===== config.mk =====
export PLATFORM = asap7
export DESIGN_NAME = alu_result_fifo
export DESIGN_NICKNAME = d
export VERILOG_FILES = /design/src/rtl/alu_result_fifo.sv
export SDC_FILE = /design/constraint.sdc
export NUM_CORES = 1
export LEC_CHECK = 0
export BUFFER_PORTS_ARGS = -buffer_cell BUFx2_ASAP7_75t_R
export CAP_MARGIN = 20
export CORE_ASPECT_RATIO = 0.8
export CORE_MARGIN = 1.2
export CORE_UTILIZATION = 59
export CORNER = TC
export CTS_CLUSTER_DIAMETER = 15
export DETAILED_ROUTE_END_ITERATION = 10
export GPL_TIMING_DRIVEN = 1
export PLACE_DENSITY = 0.83
export SLEW_MARGIN = 20
export SYNTH_ARGS = -nofsm -noshare
export SYNTH_HDL_FRONTEND = slang
export SYNTH_SLANG_ARGS = --single-unit

===== constraint.sdc =====
# times in ps, capacitances in fF
create_clock -name clk -period 260 [get_ports clk]
set_input_delay 26 -clock clk [delete_from_list [all_inputs] [get_ports clk]]
set_output_delay 26 -clock clk [all_outputs]
set_load 0.5 [all_outputs]

===== src/rtl/alu_result_fifo.sv =====
// alu_result_fifo: FWFT result queue between the 8-bit ALU and its consumer.
// Captures {op, overflow, carry, zero, y} and hands entries out over valid/ready.
//
// Ports:
//   clk, rst            clock, synchronous active-high reset
//   in_valid/in_ready   producer handshake; in_ready = !full
//   in_y/carry/overflow/zero/op   ALU result to enqueue
//   out_valid/out_ready consumer handshake; out_valid = !empty
//   out_y/carry/overflow/zero/op  head entry, forced to 0 while empty
//   count, full, empty  occupancy status
// Optional (ALU_STICKY_FLAGS_EN):
//   sticky_clr, sticky_carry, sticky_overflow  accumulated flags since clear
module alu_result_fifo #(
  parameter int DEPTH = 4,
  parameter int AW    = 2
) (
  input  logic          clk,
  input  logic          rst,
  input  logic          in_valid,
  output logic          in_ready,
  input  logic [7:0]    in_y,
  input  logic          in_carry,
  input  logic          in_overflow,
  input  logic          in_zero,
  input  logic [2:0]    in_op,
  output logic          out_valid,
  input  logic          out_ready,
  output logic [7:0]    out_y,
  output logic          out_carry,
  output logic          out_overflow,
  output logic          out_zero,
  output logic [2:0]    out_op,
  output logic [AW:0]   count,
  output logic          full,
  output logic          empty
`ifdef ALU_STICKY_FLAGS_EN
  ,
  input  logic          sticky_clr,
  output logic          sticky_carry,
  output logic          sticky_overflow
`endif
);

  localparam logic [AW:0] LP_DEPTH = (AW+1)'(DEPTH);

  logic [13:0]   r_mem [DEPTH];
  logic [AW-1:0] r_wptr;
  logic [AW-1:0] r_rptr;
  logic [AW:0]   r_count;

  logic          w_full;
  logic          w_empty;
  logic          w_push;
  logic          w_pop;
  logic [13:0]   w_wdata;
  logic [13:0]   w_head;

  assign w_full  = (r_count == LP_DEPTH);
  assign w_empty = (r_count == '0);
  assign w_push  = in_valid & ~w_full;
  assign w_pop   = out_ready & ~w_empty;

  // Entry layout: {op[13:11], overflow[10], carry[9], zero[8], y[7:0]}
  assign w_wdata = {in_op, in_overflow, in_carry, in_zero, in_y};

  always_ff @(posedge clk) begin
    if (rst) begin
      r_wptr  <= '0;
      r_rptr  <= '0;
      r_count <= '0;
    end else begin
      if (w_push) r_wptr <= r_wptr + 1'b1;
      if (w_pop)  r_rptr <= r_rptr + 1'b1;
      unique case ({w_push, w_pop})
        2'b10:   r_count <= r_count + 1'b1;
        2'b01:   r_count <= r_count - 1'b1;
        default: r_count <= r_count;
      endcase
    end
  end

  // Storage carries no reset; stale contents are masked by empty.
  always_ff @(posedge clk) begin
    if (!rst && w_push) r_mem[r_wptr] <= w_wdata;
  end

  assign w_head = w_empty ? 14'd0 : r_mem[r_rptr];

  assign in_ready     = ~w_full;
  assign out_valid    = ~w_empty;
  assign out_y        = w_head[7:0];
  assign out_zero     = w_head[8];
  assign out_carry    = w_head[9];
  assign out_overflow = w_head[10];
  assign out_op       = w_head[13:11];
  assign count        = r_count;
  assign full         = w_full;
  assign empty        = w_empty;

`ifdef ALU_STICKY_FLAGS_EN
  logic r_sticky_carry;
  logic r_sticky_overflow;

  // A flagged push in the clear cycle keeps the bit set.
  always_ff @(posedge clk) begin
    if (rst) begin
      r_sticky_carry    <= 1'b0;
      r_sticky_overflow <= 1'b0;
    end else begin
      if (w_push && in_carry)
        r_sticky_carry <= 1'b1;
      else if (sticky_clr)
        r_sticky_carry <= 1'b0;
      if (w_push && in_overflow)
        r_sticky_overflow <= 1'b1;
      else if (sticky_clr)
        r_sticky_overflow <= 1'b0;
    end
  end

  assign sticky_carry    = r_sticky_carry;
  assign sticky_overflow = r_sticky_overflow;
`endif

endmodule


==> results.py, run 1 <==
metrics = {
    "outcome": {
        "violations": "setup timing",
        "outcome": "complete, but fails checks",
    },
    "setup_path": {
        "worstPathMaxFanout": 28,
        "critical_path_class": "reg2out",
        "critPathLaunchType": "register",
        "arrival_ps": 258,
        "endpoint_kind": "primary output",
        "required_ps": 234,
    },
    "cells_and_area": {
        "nNetsFinal": 455,
        "utilization_pct": 68.4,
        "finalInstanceArea_um2": 53.2,
        "multi_input_area_um2": 22.1,
        "final-seq-area_um2": 19.0,
        "n_antenna_cell": 0,
        "num-fill-cells": 416,
        "layoutNonFillerInstCount": 500,
        "area_delta_synth_final_pct": 12.7,
        "drive_above_1_share_pct": 47.1,
    },
    "power_and_ir_drop": {
        "switching_share_pct": 27.2,
        "p_int_w": 0.000641,
        "p_leak_nw": 48.7,
        "peakVddDrop_mv": 6.12,
        "finalPower_w": 0.000881,
        "power.share.combinational_pct": 27.6,
        "power.density_mw_per_mm2": 16500,
        "power.share.clock_pct": 20.6,
        "power_switching_w": 0.000239,
        "pwr-share-seq_pct": 51.8,
    },
    "floorplan": {
        "pin_count": 39,
        "coreArea_um2": 77.8,
        "initial_core_util_pct": 60.7,
        "row_count": 29,
        "dieArea_um2": 129,
        "die_y_um": 10.4,
        "dieWidth_um": 12.4,
    },
    "yosys": {
        "synth_largest_area_cell": "DFFHQNx1",
        "synth_seq_cells": 65,
        "synth_ff_type": "DFFHQNx1",
        "netlist_area_um2": 47.3,
        "ys_seq_area_share_pct": 40.1,
        "synthMostInstantiatedCell": "DFFHQNx1",
        "yosysTopAreaCellShare_pct": 40.1,
        "synth_nets": 400,
        "yosys_warnings": 1,
        "synthTopCellsByCount": "DFFHQNx1 (65), INVx1 (62), OA21x2 (46)",
        "async_reset_ff_share_pct": 0,
        "syn_avg_cell_area_um2": 0.124,
        "syn_inst": 382,
        "synth_cell_types": 28,
        "synth_area_leaders": "DFFHQNx1 (40%), OA21x2 (9.9%), OA211x2 (7.2%), AND3x1 (6.7%), OR3x1 (6.7%)",
    },
    "placed_design": {
        "routabilityCongestion": 0.542,
        "dpl.cell_count": 464,
        "dp_hpwl_um": 595,
        "placed_area_um2": 50.0,
        "io_buffer_count": 38,
    },
    "timing": {
        "rsz0062_at_grt": "yes",
        "min_period_ps": 284,
        "setup_viol": 14,
        "fin_skew_ps": 5.02,
        "relSlewSlack_pct": 59.5,
        "finalHoldViolations": 0,
        "maxSlewViolCount": 0,
        "setup_ws_ps": -24.4,
        "max_freq_mhz": 3520,
        "tightest_slew_ps": 130,
        "post-route-period-util_pct": 109,
    },
    "clock_network": {
        "root_buffer": "BUFx2",
        "cts.sinks": 65,
        "clk_pin_slew_ps": 31,
        "clk_latency_ps": 62,
        "clockBufferDepth": 2,
        "htree_levels": 3,
        "cts_tree": "done",
        "numCtsBuffers": 9,
    },
    "detailed_routing": {
        "drt-vias-per-instance": 6.94,
        "wirelength_um": 936,
        "routedWlPerCell_um": 1.87,
        "drt-initial-drc-count": 71,
        "vias": 3468,
        "drc": 0,
        "ant_nets": 0,
        "drtPass1Iterations": 4,
    },
    "global_routing": {
        "grt_max_degree": 29,
        "grt_pass1_vias": 3231,
        "grt_usage_pct": 8.95,
        "globalRouteOverflowTotal": 0,
        "grt_first_pass_wirelength_mm": 1.50,
    },
    "job": {
        "drv_cap": 0,
    },
    "worst_hold_path": {
        "hp-class": "in2reg",
    },
}
-- critical path, cell delays in order, from the launching register on --
cell	delay (ps)
DFFHQNx2	66
BUFx10	33
NAND2x1	11
OA211x2	36
OA21x2	24
BUFx2	18
-- path summary, 6_finish.rpt --
path / start / end / slack [ps] / cells after the start
worst max register to register: r_wptr[1] / r_mem[0][6] / 11 / 3
worst max-delay path: register / out_carry / -24 / 5
worst min register to register: r_mem[2][2] / r_mem[2][2] / 66 / 2
worst min-delay path: in_y[0] / r_mem[1][0] / 7 / 3
-- power groups by stage --
stage / combinational, W / sequential, W / clock (W)
2_1_floorplan: 0.000206 / 0.000466 / 0
3_3_place_gp: 0.000229 / 0.000470 / 0
3_5_place_dp: 0.000232 / 0.000471 / 0
4_1_cts: 0.000241 / 0.000456 / 0.000182
5_1_grt: 0.000257 / 0.000460 / 0.000192
6_report: 0.000243 / 0.000456 / 0.000181
-- logic make-up (layout without fill, tap and decap cells) --
logic type                after synthesis  in the layout  share of synthesized area [%]
AOI/OAI and AO/OA                     111            111                           25.5
and+or+nand+nor                       109            109                           20.5
buffers and inverters                  95            155                           13.1
DFF                                    65             65                           40.1
xor gates and xnor gates                2              2                          0.710
-- area by class of cell --
class,instances,area share [%]
Clock buffer,15,2.55
Clock inverter,1,0.137
Inverter,67,5.89
Multi-Input combinational cell,222,41.6
Sequential cell,65,35.7
Tap cell,58,3.18
Timing Repair Buffer,71,10.9
Timing Repair inverter,1,0.110
-- registers in the layout, indices dropped and copies added (netlist names), named ones only --
signal and cells:
r_rptr 2, count 3, r_mem 56, r_wptr 2
-- placed cells by master (no fill, tap or decap), types with 2 or more instances in the layout --
master    count
NAND2x2       2
BUFx4f        4
OA211x2      29
INVx3         4
DFFHQNx1     63
AO21x1        3
NOR2x1        3
BUFx10        3
NAND2x1      30
INVx4         2
OA21x2       46
OR3x1        36
INVx2         3
AND3x1       35
BUFx3        13
DFFHQNx2      2
BUFx2        64
BUFx6f        2
INVx1        60
AO21x2       27
-- layer usage --
metal  vias to the layer above  wire [um]  GRT usage (%)
M7                           -          0              0
M6                           0          0              0
M5                           0         25           2.35
M4                          26        124           3.28
M3                         244        425           16.6
M2                        1817        361           21.7
M1                        1381          -              -
-- what timing repair did --
item / in CTS / in global routing
gates cloned: 0 / 1
setup buffers: 3 / 1
pin swaps: 0 / 1
gates resized for setup: 6 / 3
setup endpoints to repair: 15 / 16
hold buffers: 15 / 0
hold endpoints to repair: 33 / 0
-- per-stage QoR --
| step | worst slack, ps | setup TNS, ps | hold slack (ps) |
|---|---|---|---|
| finish | -24.4 | -322 | 7.25 |
| global route | -33.3 | -448 | 2.48 |
| CTS | -24.1 | -307 | 5.26 |
| detailed placement | 2.47 | 0 | 59.6 |
| global placement | 6.44 | 0 | 59.3 |
| floorplan | 44.9 | 0 | 36.6 |
Note: power is estimated with default switching activity, not from simulation.
==> run 2, diff against run 1 <==
BUFFER_PORTS_ARGS = not set   (was -buffer_cell BUFx2_ASAP7_75t_R)
CORE_UTILIZATION = 63   (was 59)
DONT_BUFFER_PORTS = 1   (was not set)
PLACE_DENSITY = 0.82   (was 0.83)
==> run 2 against run 1 <==
The flow still finishes with violations (setup timing). Combinational power down 2%. Worst hold slack worse by 0.91 ps. Non-clock buffer count down 12. Maximum frequency up 2.3%. Core utilization up 5.6 points. Setup slack better by 6.5 ps. Highest routed layer unchanged. Sequential share of layout area down 0.37 points. Largest power group unchanged. Critical path depth down 1. Total power up 5.3%. Clock skew up 0.30 ps.
==> results.py, run 2 (same netlist as run 1, synthesis figures left out) <==
metrics = {
    "placed_design": {
        "routabilityCongestion": 0.540,
        "dp_hpwl_um": 582,
        "io_buffer_count": 0,
    },
    "floorplan": {
        "pin_count": 39,
        "row_count": 28,
        "coreArea_um2": 72.7,
        "dieWidth_um": 12.1,
        "dieArea_um2": 123,
        "initial_core_util_pct": 65.0,
        "die_y_um": 10.1,
    },
    "global_routing": {
        "m3_usage_pct": 19.0,
        "top_usage_layer": "M2",
        "globalRouteOverflowTotal": 0,
        "grt_first_pass_wirelength_mm": 1.50,
        "grt_max_degree": 57,
        "grtUsagem2_pct": 21.3,
        "grt_use_m4_pct": 3.38,
        "grt_pass1_vias": 3193,
        "grt_usage_pct": 9.65,
    },
    "outcome": {
        "violations": "setup timing",
        "outcome": "complete, but fails checks",
    },
    "detailed_routing": {
        "drt-vias-per-instance": 7.42,
        "vias": 3607,
        "drt-initial-drc-count": 57,
        "wirelength_mm": 1.02,
        "ant_nets": 0,
        "routedWlPerCell_um": 2.10,
        "drtPass1Iterations": 4,
        "drc": 0,
    },
    "setup_path": {
        "endpoint_kind": "primary output",
        "crit_chain": "BUFx6f, BUFx12f, OA211x2, OA21x2",
        "slowest_delay_ps": 65,
        "critPathLaunchType": "register",
        "arrival_ps": 252,
        "slowest_stage": "DFFHQNx2",
        "critical_path_class": "reg2out",
        "worstPathMaxFanout": 28,
        "required_ps": 234,
    },
    "timing": {
        "fin_skew_ps": 5.31,
        "post-route-period-util_pct": 107,
        "min_period_ps": 278,
        "relSlewSlack_pct": 61.4,
        "hold_slack_ps": 6.34,
        "setup_viol": 14,
        "max_freq_mhz": 3600,
        "maxSlewViolCount": 0,
        "finalHoldViolations": 0,
        "rsz0062_at_grt": "yes",
        "tightest_slew_ps": 124,
        "setup_ws_ps": -18.0,
    },
    "cells_and_area": {
        "num-fill-cells": 358,
        "n_antenna_cell": 0,
        "mostFrequentLayoutCell": "DFFHQNx1",
        "final_cell_mix": "DFFHQNx1 (63), INVx1 (61), BUFx2 (47)",
        "area_delta_synth_final_pct": 13.9,
        "nNetsFinal": 443,
        "utilization_pct": 74.0,
        "largest-register": "r_mem",
        "largest_register_ffs": 56,
        "drive_above_1_share_pct": 45.6,
    },
    "power_and_ir_drop": {
        "p_leak_nw": 50.7,
        "peakVddDrop_mv": 4.80,
        "power.density_mw_per_mm2": 17200,
    },
    "clock_network": {
        "clockBufferDepth": 2,
        "htree_levels": 3,
        "clk_latency_ps": 64,
        "root_buffer": "BUFx2",
        "clk_pin_slew_ps": 34,
        "cts_tree": "done",
        "numCtsBuffers": 9,
        "cts.sinks": 65,
    },
    "job": {
        "drv_cap": 0,
    },
    "worst_hold_path": {
        "hp-class": "in2reg",
    },
}
## run 2: cell types whose count changed in the layout (fill, tap and decap cells not counted), moves of 2 or more
cell     change
BUFx3        -2
BUFx2       -17
BUFx6f       +3
BUFx12f      +3
## run 2: worst max-delay path: cells and delay by family, from the launching register on
kind | cells | cell delay, ps
flops | 1 | 65
compound gates | 2 | 61
buf+inv | 2 | 53
## run 2: final timing paths
path | start | to | slack [ps] | cells after the start
worst max-delay path | register | out_carry | -18 | 4
worst min-delay path | in_valid | r_wptr[0] | 6 | 4
worst min register to register | r_mem[3][4] | r_mem[3][4] | 66 | 2
worst max register to register | count[2] | count[0] | 10 | 8
## run 2: area by class of cell
class	instances	area (um2)	area share, %
clock buffer	14	1.74	3.22
clock inverter	2	0.146	0.271
inverter	67	3.11	5.77
multi-input combinational	223	22.5	41.8
sequential	65	19.0	35.3
tap	56	1.63	3.04
timing repair buffer	59	5.69	10.6
## run 2: per-stage QoR
stage                     TNS, ps  worst slack [ps]  total power (W)  instance area, um2  std cells
after floorplan                 0              44.9         0.000672                47.3        382
after global placement          0              17.8         0.000682                47.1        422
after detailed placement        0              11.4         0.000686                47.1        422
after CTS                    -142             -12.3         0.000921                52.3        478
after global routing         -336             -26.4         0.000953                53.8        486
final                        -209             -18.0         0.000928                53.8        486
## run 2: what timing repair did
action | in CTS | in global routing
pin swaps | 0 | 2
gates resized for setup | 8 | 10
setup endpoints to repair | 15 | 27
hold endpoints to repair | 65 | 1
gates cloned | 0 | 5
setup buffers | 3 | 2
hold buffers | 37 | 1
## run 2: per-layer routing
layer  up-vias  wire, um
M1        1359         -
M2        1879       341
M3         325       481
M4          44       168
M5           0        32
M6           0         0
M7           -         0
## run 2: power breakdown
part	total (W)	switching [W]	internal [W]	leakage, nW
Clock	0.000233	0.000111	0.000122	2.37
Combinational	0.000238	0.000101	0.000138	33.4
Sequential	0.000456	0.0000357	0.000421	15.0
Total	0.000928	0.000247	0.000680	50.7
